===== src/rtl/mul_div_unit.sv =====
// Iterative 32-cycle multiply/divide unit with a start/busy/done handshake.
// Multiply is shift-add (LSB first) over a 64-bit accumulator; divide is
// restoring (MSB first). Signed operation works on magnitudes and fixes the
// result signs in a final cycle.
module mul_div_unit (
  input  logic        clk,
  input  logic        rst_n,
  input  logic        start,
  input  logic [3:0]  aluop,
  input  logic        sign,
  input  logic [31:0] a,
  input  logic [31:0] b,
  output logic        busy,
  output logic        done,
  output logic        err,
  output logic [31:0] hi,
  output logic [31:0] lo
);

  localparam int unsigned ITERS = 32;
  localparam int unsigned CNT_W = 6;
  localparam logic [3:0]  OP_MULU = 4'b0011;
  localparam logic [3:0]  OP_DIVU = 4'b0100;
  localparam logic [CNT_W-1:0] LAST_ITER = CNT_W'(ITERS - 1);

  typedef enum logic [1:0] {
    IDLE = 2'd0,
    CALC = 2'd1,
    FIX  = 2'd2,
    ERR  = 2'd3
  } state_t;

  state_t           state;
  logic [CNT_W-1:0] cnt;
  logic             is_div;
  logic             neg_q;
  logic             neg_r;
  logic             div0;
  // multiplicand for multiply, divisor for divide
  logic [31:0]      opnd;
  // multiply: {partial product, remaining multiplier bits}
  // divide:   [31:0] holds dividend bits shifting out / quotient shifting in
  logic [63:0]      acc;
  logic [31:0]      rem;

  logic             op_legal;
  logic             op_div;
  logic [31:0]      mag_a;
  logic [31:0]      mag_b;
  logic [32:0]      mul_sum;
  logic [32:0]      div_trial;
  logic             div_ge;
  logic [31:0]      div_diff;
  logic [63:0]      prod_fix;
  logic [31:0]      quo_fix;
  logic [31:0]      rem_fix;

  // Operand decode, one iteration step of each algorithm, and sign fix-up
  always_comb begin
    op_legal  = (aluop == OP_MULU) || (aluop == OP_DIVU);
    op_div    = (aluop == OP_DIVU);
    mag_a     = (sign && a[31]) ? (~a + 32'd1) : a;
    mag_b     = (sign && b[31]) ? (~b + 32'd1) : b;

    mul_sum   = {1'b0, acc[63:32]} + (acc[0] ? {1'b0, opnd} : 33'd0);

    // 33-bit partial remainder: previous remainder shifted with next dividend bit
    div_trial = {rem, acc[31]};
    div_ge    = (div_trial >= {1'b0, opnd});
    // Only taken when div_ge, so the difference is below the divisor and fits 32 bits
    div_diff  = div_trial[31:0] - opnd;

    prod_fix  = neg_q ? (~acc + 64'd1) : acc;
    // Divide-by-zero keeps the all-ones quotient; the remainder fix restores raw a
    quo_fix   = (neg_q && !div0) ? (~acc[31:0] + 32'd1) : acc[31:0];
    rem_fix   = neg_r ? (~rem + 32'd1) : rem;
  end

  // Control FSM with registered outputs and iterative datapath
  always_ff @(posedge clk or negedge rst_n) begin
    if (!rst_n) begin
      state  <= IDLE;
      cnt    <= '0;
      busy   <= 1'b0;
      done   <= 1'b0;
      err    <= 1'b0;
      hi     <= '0;
      lo     <= '0;
      is_div <= 1'b0;
      neg_q  <= 1'b0;
      neg_r  <= 1'b0;
      div0   <= 1'b0;
      opnd   <= '0;
      acc    <= '0;
      rem    <= '0;
    end else begin
      done <= 1'b0;
      case (state)
        IDLE: begin
          if (start) begin
            busy <= 1'b1;
            if (op_legal) begin
              state  <= CALC;
              cnt    <= '0;
              is_div <= op_div;
              neg_q  <= sign & (a[31] ^ b[31]);
              neg_r  <= sign & a[31];
              div0   <= (b == 32'd0);
              opnd   <= op_div ? mag_b : mag_a;
              acc    <= {32'd0, (op_div ? mag_a : mag_b)};
              rem    <= '0;
            end else begin
              state <= ERR;
            end
          end
        end

        CALC: begin
          cnt <= cnt + CNT_W'(1);
          if (is_div) begin
            acc[31:0] <= {acc[30:0], div_ge};
            rem       <= div_ge ? div_diff : div_trial[31:0];
          end else begin
            acc <= {mul_sum, acc[31:1]};
          end
          if (cnt == LAST_ITER) begin
            state <= FIX;
          end
        end

        FIX: begin
          if (is_div) begin
            hi <= rem_fix;
            lo <= quo_fix;
          end else begin
            hi <= prod_fix[63:32];
            lo <= prod_fix[31:0];
          end
          done  <= 1'b1;
          err   <= 1'b0;
          busy  <= 1'b0;
          state <= IDLE;
        end

        ERR: begin
          done  <= 1'b1;
          err   <= 1'b1;
          busy  <= 1'b0;
          state <= IDLE;
        end

        default: state <= IDLE;
      endcase
    end
  end

endmodule


===== config.mk =====
export PLATFORM = ihp-sg13g2
export DESIGN_NAME = mul_div_unit
export DESIGN_NICKNAME = d
export VERILOG_FILES = /design/src/rtl/mul_div_unit.sv
export SDC_FILE = /design/constraint.sdc
export NUM_CORES = 1
export LEC_CHECK = 0
export BUFFER_PORTS_ARGS = -buffer_cell sg13g2_buf_1
export CAP_MARGIN = 0
export CORE_MARGIN = 24
export CORE_UTILIZATION = 56
export DETAILED_ROUTE_END_ITERATION = 7
export GPL_TIMING_DRIVEN = 1
export PLACE_DENSITY = 0.77
export SLEW_MARGIN = 20
export SYNTH_ARGS = -nofsm -noshare
export SYNTH_HDL_FRONTEND = slang
export SYNTH_SLANG_ARGS = --single-unit

===== constraint.sdc =====
create_clock -name clk -period 3.1 [get_ports clk]
set_input_delay 0.62 -clock clk [delete_from_list [all_inputs] [get_ports clk]]
set_output_delay 0.62 -clock clk [all_outputs]
set_load 0.02 [all_outputs]

After elaboration in Yosys (flattened, before gate mapping)
Index checks and enable logic that the tools add are counted.
Widths: inputs -> output; s select.
{"block": "totals", "out_inout_bits": 67, "inputBits": 72, "ff_bits": 207, "wordCells": 91}
{"block": "classes", "add_sub_neg": 8, "bitwise_logic": 8, "n_mux": 31, "n_lt_le_gt_ge": 1, "reduce_logical": 17, "n_eq_ne": 11}
{"op": "$mux 32", "n": 15}
{"op": "$mux 64", "n": 3}
{"op": "$add 32x1->32 const B", "n": 4}
{"op": "$not 32->32", "n": 4}
{"op": "$pmux 64 s2", "n": 1}
{"op": "$add 64x1->64 const B", "n": 1}
{"op": "$not 64->64", "n": 1}
{"op": "$pmux 32 s2", "n": 1}
{"op": "$add 32x32->33", "n": 1}
{"op": "$ge 33x32->1", "n": 1}
{"op": "$logic_not 32->1", "n": 1}
{"op": "$sub 32x32->32", "n": 1}
{"op": "$mux 6", "n": 2}
{"op": "$pmux 6 s2", "n": 1}
{"op": "$ne 2x2->1 const B", "n": 5}
{"op": "$reduce_and 4->1", "n": 2}
{"op": "$add 6x1->6 const B", "n": 1}
{"op": "$eq 6x5->1 const B", "n": 1}
{"op": "$mux 2", "n": 3}
{"op": "$pmux 2 s3", "n": 1}
{"op": "$reduce_and 3->1", "n": 2}
{"op": "$reduce_bool 2->1", "n": 3}
{"op": "$eq 2x2->1 const B", "n": 2}
{"op": "$eq 4x2->1 const B", "n": 1}
{"op": "other kinds (12)", "n": 18}

Depth between registers and ports, before layout
Gate-level depths: netlist of the first run.
{"block": "depth", "ltp_word": 7, "ltp_mapped": 22, "ltp_nobuf": 15}

Worst setup path before layout of the first run
Ideal clock, no wire load.
{"block": "synth_timing", "path_type": "in2reg", "from": "input port b[0]", "to": "register acc[29]", "path_slack_ns": 0.082, "arrival_time_ns": 2.896, "t_required_ns": 2.978, "path_stages": 20, "n_path_buf": 5, "setup_ns": 0.122, "cell_sequence": "buf_4 -> nor4_2 -> nand4_1 -> nor4_2 -> nand4_1 -> buf_2 -> nor4_2 -> nand2b_2 -> or4_1 -> buf_2 -> or3_1 -> buf_2 -> or4_1 -> buf_2 -> o21ai_1 -> xor2_1 -> nand2_1 -> o21ai_1 -> a21oi_1 -> mux2_1"}
{"block": "synth_via", "elab_chain_len": 7}
{"element": "from (decl)", "line": "12", "text": "input logic [31:0] b,"}
{"element": "$not 32->32", "line": "63", "text": "mag_b = (sign && b[31]) ? (~b + 32'd1) : b;"}
{"element": "$add 32x1->32", "line": "63"}
{"element": "$mux 32", "line": "63"}
{"element": "$mux 32", "line": "110", "text": "acc <= {32'd0, (op_div ? mag_a : mag_b)};"}
{"element": "$mux 64", "line": "102", "text": "if (op_legal) begin"}
{"element": "$mux 64", "line": "100", "text": "if (start) begin"}
{"element": "$pmux 64 s2", "line": "98", "text": "case (state)"}
{"element": "to (signal assigned)", "line": "110"}
{"element": "to (signal assigned)", "line": "121", "text": "acc[31:0] <= {acc[30:0], div_ge};"}
{"element": "to (signal assigned)", "line": "124", "text": "acc <= {mul_sum, acc[31:1]};"}
{"element": "to (decl)", "line": "43", "text": "logic [63:0] acc;"}
No other way between the ends. The select of a mux whose other input is x is not followed.
A chain may end at the register's enable or synchronous reset.

Worst setup path in the final report of the first run
{"block": "layout_timing", "from": "register acc[2]", "to": "register hi[30]"}
{"block": "layout_via", "elab_chain_len": 4}
{"element": "$not 64->64", "line": "73", "text": "prod_fix = neg_q ? (~acc + 64'd1) : acc;"}
{"element": "$add 64x1->64", "line": "73"}
{"element": "$mux 64", "line": "73"}
{"element": "$mux 32", "line": "132", "text": "if (is_div) begin"}
{"element": "to (signal assigned)", "line": "133", "text": "hi <= rem_fix;"}
{"element": "to (signal assigned)", "line": "136", "text": "hi <= prod_fix[63:32];"}
{"element": "to (decl)", "line": "16", "text": "output logic [31:0] hi,"}
No other way between the ends.

==> results of run 1 <==
## metrics by stage
step	TNS, ps	power [uW]
floorplan	0	10600
global placement	0	12200
detailed placement	0	12400
CTS	0	14700
global route	-133	15700
finish	0	14800
## Yosys cell counts (5+ instances only)
cell type    n  area [um2]
a21o_1      33         419
nand2b_1    56         508
nand3b_1    14         178
a22oi_1     77         835
and2_1      29         263
nor4_1      16         174
o21ai_1    331        3000
and4_1       5        72.6
a221oi_1    16         232
xnor2_1    182        2640
buf_1      237        1720
and3_1       9         114
buf_4       19         276
nor3_1      87         789
nor2_1     164        1190
nor2b_1     28         254
mux2_1      38         689
nand2_1    332        2410
nand3_1     46         417
or3_1       19         241
or2_1       38         345
buf_2       50         454
or4_1       12         174
dfrbpq_1   207       10100
nor4_2       7         152
xor2_1      84        1220
a21oi_1    152        1380
nand4_1     20         218
inv_1      100         544
## worst max-delay path, stage by stage (launching register included)
cell and delay (ps):
dfrbpq_1 210, or3_2 230, nor4_2 160, nand4_1 140
buf_2 130, nor4_2 150, nand4_1 150, buf_2 130
or3_1 200, nor4_2 180, nand2b_2 130, or3_1 230
or4_1 280, nor3_2 130, nor2_1 60, xnor2_1 100
mux2_1 120, o21ai_1 80
## path summary, 6_finish.rpt
kind                                 endpoint  slack [ps]  cells past startpoint
setup / recovery           hi[30]$_DFFE_PN0P_         170                     17
hold / removal             hi[15]$_DFFE_PN0P_         280                      2
setup reg to reg           hi[30]$_DFFE_PN0P_         170                     17
hold reg to reg            hi[15]$_DFFE_PN0P_         280                      2
max in group asynchronous   hi[0]$_DFFE_PN0P_        1600                      5
min in group asynchronous  acc[6]$_DFFE_PN0P_         560                      1
## flip-flops by register name, summed over array words and instances, names as in the netlist
| register | cells |
|---|---|
| acc | 64 |
| hi | 32 |
| lo | 32 |
| opnd | 32 |
| rem | 32 |
| cnt | 6 |
| state | 2 |
| busy | 1 |
| div0 | 1 |
| done | 1 |
| err | 1 |
| is_div | 1 |
| neg_q | 1 |
| neg_r | 1 |
## timing repair
item                       4_1_cts  5_1_grt
setup buffers                    0        9
gates resized for setup          0        5
hold endpoints to repair         0        0
setup endpoints to repair        0       28
## kinds of logic (layout without fill, tap and decap cells)
kind of cell,Yosys count,after routing,share of synthesized area (%)
AOI/OAI and AO/OA,609,609,18.8
xor gates and xnor gates,266,266,12.4
muxes,38,38,2.21
DFF,207,207,32.5
buffers and inverters,409,545,9.81
and+or+nand+nor,889,889,24.4
## per-layer routing
layer / vias up / GRT usage, % / share of wire, %
Metal5: - / 0 / 0.13
Metal3: 876 / 18.8 / 44
Metal4: 17 / 1.16 / 8.4
Metal2: 7972 / 28.8 / 47
Metal1: 8444 / - / -
## placed cells by master, fill, tap and decap left out, types with 2 or more instances in the layout
cell / synthesis / routed
buf_2: 50 / 12
nand4_1: 20 / 20
nand2b_2: 2 / 2
or2_1: 38 / 38
inv_1: 100 / 101
xnor2_1: 182 / 182
a21o_1: 33 / 33
nor4_2: 7 / 9
buf_16: 0 / 28
nor2_1: 164 / 164
buf_8: 3 / 8
nor4_1: 16 / 14
a21oi_1: 152 / 151
a221oi_1: 16 / 16
nand3_1: 46 / 46
dfrbpq_1: 207 / 207
mux2_1: 38 / 38
buf_1: 237 / 393
o21ai_1: 331 / 331
nor2b_1: 28 / 28
nor3_2: 4 / 4
a22oi_1: 77 / 77
and4_1: 5 / 5
and3_1: 9 / 9
nand2b_1: 56 / 56
buf_4: 19 / 3
or3_1: 19 / 18
nand2_1: 332 / 332
or4_1: 12 / 12
nand3b_1: 14 / 14
xor2_1: 84 / 84
and2_1: 29 / 29
nor3_1: 87 / 87
## cell type report
class / instances / area (um2)
Clock buffer: 33 / 1390
Timing Repair Buffer: 411 / 3080
Inverter: 100 / 544
Sequential cell: 207 / 10100
Fill cell: 2888 / 21200
Clock inverter: 1 / 5.44
Multi-Input combinational cell: 1802 / 18100
## report_power, final
part | internal, uW | switching (uW)
Combinational | 2500 | 4150
Clock | 1420 | 831
Sequential | 5120 | 812
Total | 9040 | 5790
==> results.cfg, run 1 <==
[route]
drt_iter0_drc = 1418
wl_mm = 75.4
wl_metal4_mm = 6.33
num_vias = 17300
drc_errors = 0
wl_metal2_mm = 35.6
drt-vias-per-instance = 6.78
metal3_length_mm = 33.4
post_drt_wl_per_cell_um = 29.5
ant_nets = 0
dr.pass1.iters = 5

[cts]
clk_pin_slew_ps = 30
cts_buffers = 31
tritoncts = done
cts_max_level = 2
cts_root_buf = buf_8
clock_sinks = 207
clockBufferDepth = 3
clock_latency_ps = 320
cts_hold_buf = 0

[placed_design]
dp_slack_ps = 4.16
gp_congestion = 0.582
dp_cells = 2511
io_buffer_count = 138
dp_hpwl_mm = 61.0
place_area_um2 = 31700

[global_route]
grt_pass1_wl_mm = 114
grt.total_usage_pct = 11.9
grt_max_degree = 9
antenna_found_initial = 0
grt_overflow = 0
first_global_vias = 16400

[sta]
slew_headroom_pct = 73.0
setup_ws_ps = 167
max_freq_mhz = 341
min_period_ps = 2930
fanout_violations = 0
report.final.setup_viol = 0
worst_slew_pin_slew_ps = 677
final_max_slew_viol_count = 0
fin_crit_sh_pct = 94.6
worst_hold_slack_ps = 277
final_hold_viol_count = 0
clock_skew_ps = 12.8

[worst_setup_path]
critical_path_class = reg -> reg
crit_fanout = 5
end_kind = register
crit_arrival_ps = 3110
worstSetupStartpoint = acc[2]$_DFFE_PN0P_
r2r_start = acc[2]$_DFFE_PN0P_
required_ps = 3280
start_kind = register

[synthesis]
ys.flop_type = dfrbpq_1
synth_fp_nets = 2490
ys_types = 33
synth_cells = 2418
syn_area_per_cell_um2 = 12.9
synth_warnings = 1
yosys_register_bits = 207
synth_area_um2 = 31200
yosysSeqAreaShare_pct = 32.5

[finish]
fin_nets = 2625
drive_above_1_share_pct = 2.70
final_area_um2 = 33200
diodes = 0
post-route-util_pct = 61.0
area_growth_pct = 6.33
layoutNonFillerInstCount = 2554

[pwr]
leakage_uw = 1.50
peakVddDrop_mv = 13.5
power_density_nw_per_um2 = 447

[die]
nWellTaps = 0
die_area_um2 = 80700
die_width_um = 284
coreArea_um2 = 54500
start_util_pct = 57.4
num_io_pins = 139
rows = 61
die_h_um = 284

[min_path]
min_from = hi[15]$_DFFE_PN0P_
min_path_type = reg -> reg

[status]
status = finished clean

[run]
max_cap_viol_count = 0
Note: power is estimated with default switching activity, not from simulation.
==> run 2: changes to the inputs <==
CORE_UTILIZATION = 57   (was 56)
CTS_BUF_LIST = sg13g2_buf_2 sg13g2_buf_4 sg13g2_buf_8   (was not set)
PLACE_DENSITY = 0.78   (was 0.77)
==> run 2 against run 1 <==
Sequential share of layout area increased by 0.52 points; wire length decreased by 0.79%; die area fell by 1.5%; clock power is 34% lower.
==> results.cfg, run 2 (synthesis gave the netlist of run 1 again) <==
[global_route]
antenna_found_initial = 0
use_metal2_pct = 28.6
grt.total_usage_pct = 11.9
grt_overflow = 0
grt_max_degree = 9
grt_use_metal4_pct = 1.12
first_global_vias = 16400
grt_util_metal3_pct = 18.7
grt-busiest-layer = Metal2
grt_pass1_wl_mm = 114

[cts]
clock_sinks = 207
cts_buffers = 31
clk_pin_slew_ps = 30
tritoncts = done
cts_hold_buf = 0
cts_root_buf = buf_8
cts_max_level = 2
clockBufferDepth = 3
clock_latency_ps = 280

[route]
ant_nets = 0
wl_mm = 74.8
drt_iter0_drc = 1518
dr.pass1.iters = 5
num_vias = 17500
drc_errors = 0
drt-vias-per-instance = 6.80
post_drt_wl_per_cell_um = 29.2

[worst_setup_path]
critical_path_class = in -> reg
end_kind = register
required_ps = 3260
crit_fanout = 4
start_kind = input pin
crit_arrival_ps = 3080

[sta]
final_max_slew_viol_count = 0
report.final.setup_viol = 0
max_freq_mhz = 342
setup_ws_ps = 180
clock_skew_ps = 15.7
fin_crit_sh_pct = 94.2
fanout_violations = 0
min_period_ps = 2920
fin_tns_setup_ps = 0
worst_slew_pin_slew_ps = 610
final_hold_viol_count = 0
slew_headroom_pct = 75.7

[die]
rows = 61
die_area_um2 = 79600
die_width_um = 282
die_h_um = 282
num_io_pins = 139
start_util_pct = 57.9
nWellTaps = 0
coreArea_um2 = 53900

[finish]
layoutNonFillerInstCount = 2567
layout_commonest_cell = buf_1
drive_above_1_share_pct = 2.45
fin_nets = 2638
area_growth_pct = 4.56
mostFrequentLayoutCells = buf_1 (411), nand2_1 (332), o21ai_1 (331)
largest-register = acc
largest_reg_flops = 64
diodes = 0

[placed_design]
dp_hpwl_mm = 61.4
dp_cells = 2528
io_buffer_count = 138
gp_congestion = 0.584
dp_slack_ps = -60.1

[pwr]
leakage_uw = 1.47
peakVddDrop_mv = 15.6
swShare_pct = 40.2
clock_power_share_pct = 10.6
power.switching_uw = 5660
intPower_uw = 8400
pwr-share-comb_pct = 47.3
pwr-share-seq_pct = 42.1
power_density_nw_per_um2 = 431

[min_path]
min_path_type = reg -> reg

[status]
status = finished clean

[run]
max_cap_viol_count = 0
-- run 2: cell count changes in the layout (fill, tap and decap cells not counted) --
cell | previous run | this run
nor4_2 | 9 | 8
nor3_2 | 4 | 5
or3_2 | 1 | 0
buf_8 | 8 | 34
nor3_1 | 87 | 86
buf_16 | 28 | 0
buf_2 | 12 | 8
or3_1 | 18 | 19
buf_1 | 393 | 411
buf_4 | 3 | 4
nor4_1 | 14 | 15
-- run 2: power groups by stage --
stage	Sequential [uW]	Combinational [uW]	Clock (uW)
2_1_floorplan	5530	5060	0
3_5_place_dp	5940	6490	0
5_1_grt	6030	7290	1600
4_1_cts	5900	6530	1490
6_report	5920	6650	1490
3_3_place_gp	5900	6310	0
-- run 2: final cells by class --
class / instances / area (um2)
fillers: 2960 / 21200
clock buffers: 33 / 778
multi-input cells: 1802 / 18100
clock inverters: 1 / 5.44
repair buffers: 424 / 3140
inverters: 100 / 544
flip-flops and latches: 207 / 10100
-- run 2: final timing paths --
check	to	slack, ps	start	cells past startpoint
worst max-delay path	acc[29]$_DFFE_PN0P_	180	b[2]	16
worst min-delay path	hi[23]$_DFFE_PN0P_	280	hi[23]$_DFFE_PN0P_	2
worst max register to register	hi[26]$_DFFE_PN0P_	220	rem[3]$_DFFE_PN0P_	16
worst min register to register	hi[23]$_DFFE_PN0P_	280	hi[23]$_DFFE_PN0P_	2
max in group asynchronous	hi[15]$_DFFE_PN0P_	1430	rst_n	4
min in group asynchronous	opnd[17]$_DFFE_PN0P_	960	rst_n	2
-- run 2: what timing repair did --
item | 4_1_cts | 5_1_grt
setup buffers | 0 | 5
gates resized for setup | 0 | 3
endpoints found under the setup margin | 0 | 10
-- run 2: routing by layer --
metal   up-vias  wire length, um
Metal4       26             6570
Metal3      919            32900
Metal5        -              513
Metal2     8033            34800
Metal1     8486                -
-- run 2: worst max-delay path: stages --
cell and delay, ps:
buf_1 90, nor4_2 140, nand4_1 260, nor4_2 180, nand4_1 240, nor4_2 180
nand2b_2 110, or4_1 220, or3_1 180, or4_1 210, o21ai_1 120, xor2_1 160
nand2_1 80, o21ai_1 70, a21oi_1 90, mux2_1 120
-- run 2: per-stage QoR --
step	instance area, um2	util [%]	hold slack [ps]	power [uW]
after global placement	31800	59.0	270	12200
after detailed placement	31800	59.0	275	12400
after CTS	32600	60.5	285	13900
after global routing	32700	60.6	297	14900
after floorplan	31200	-	191	10600
final	32700	60.6	279	14100
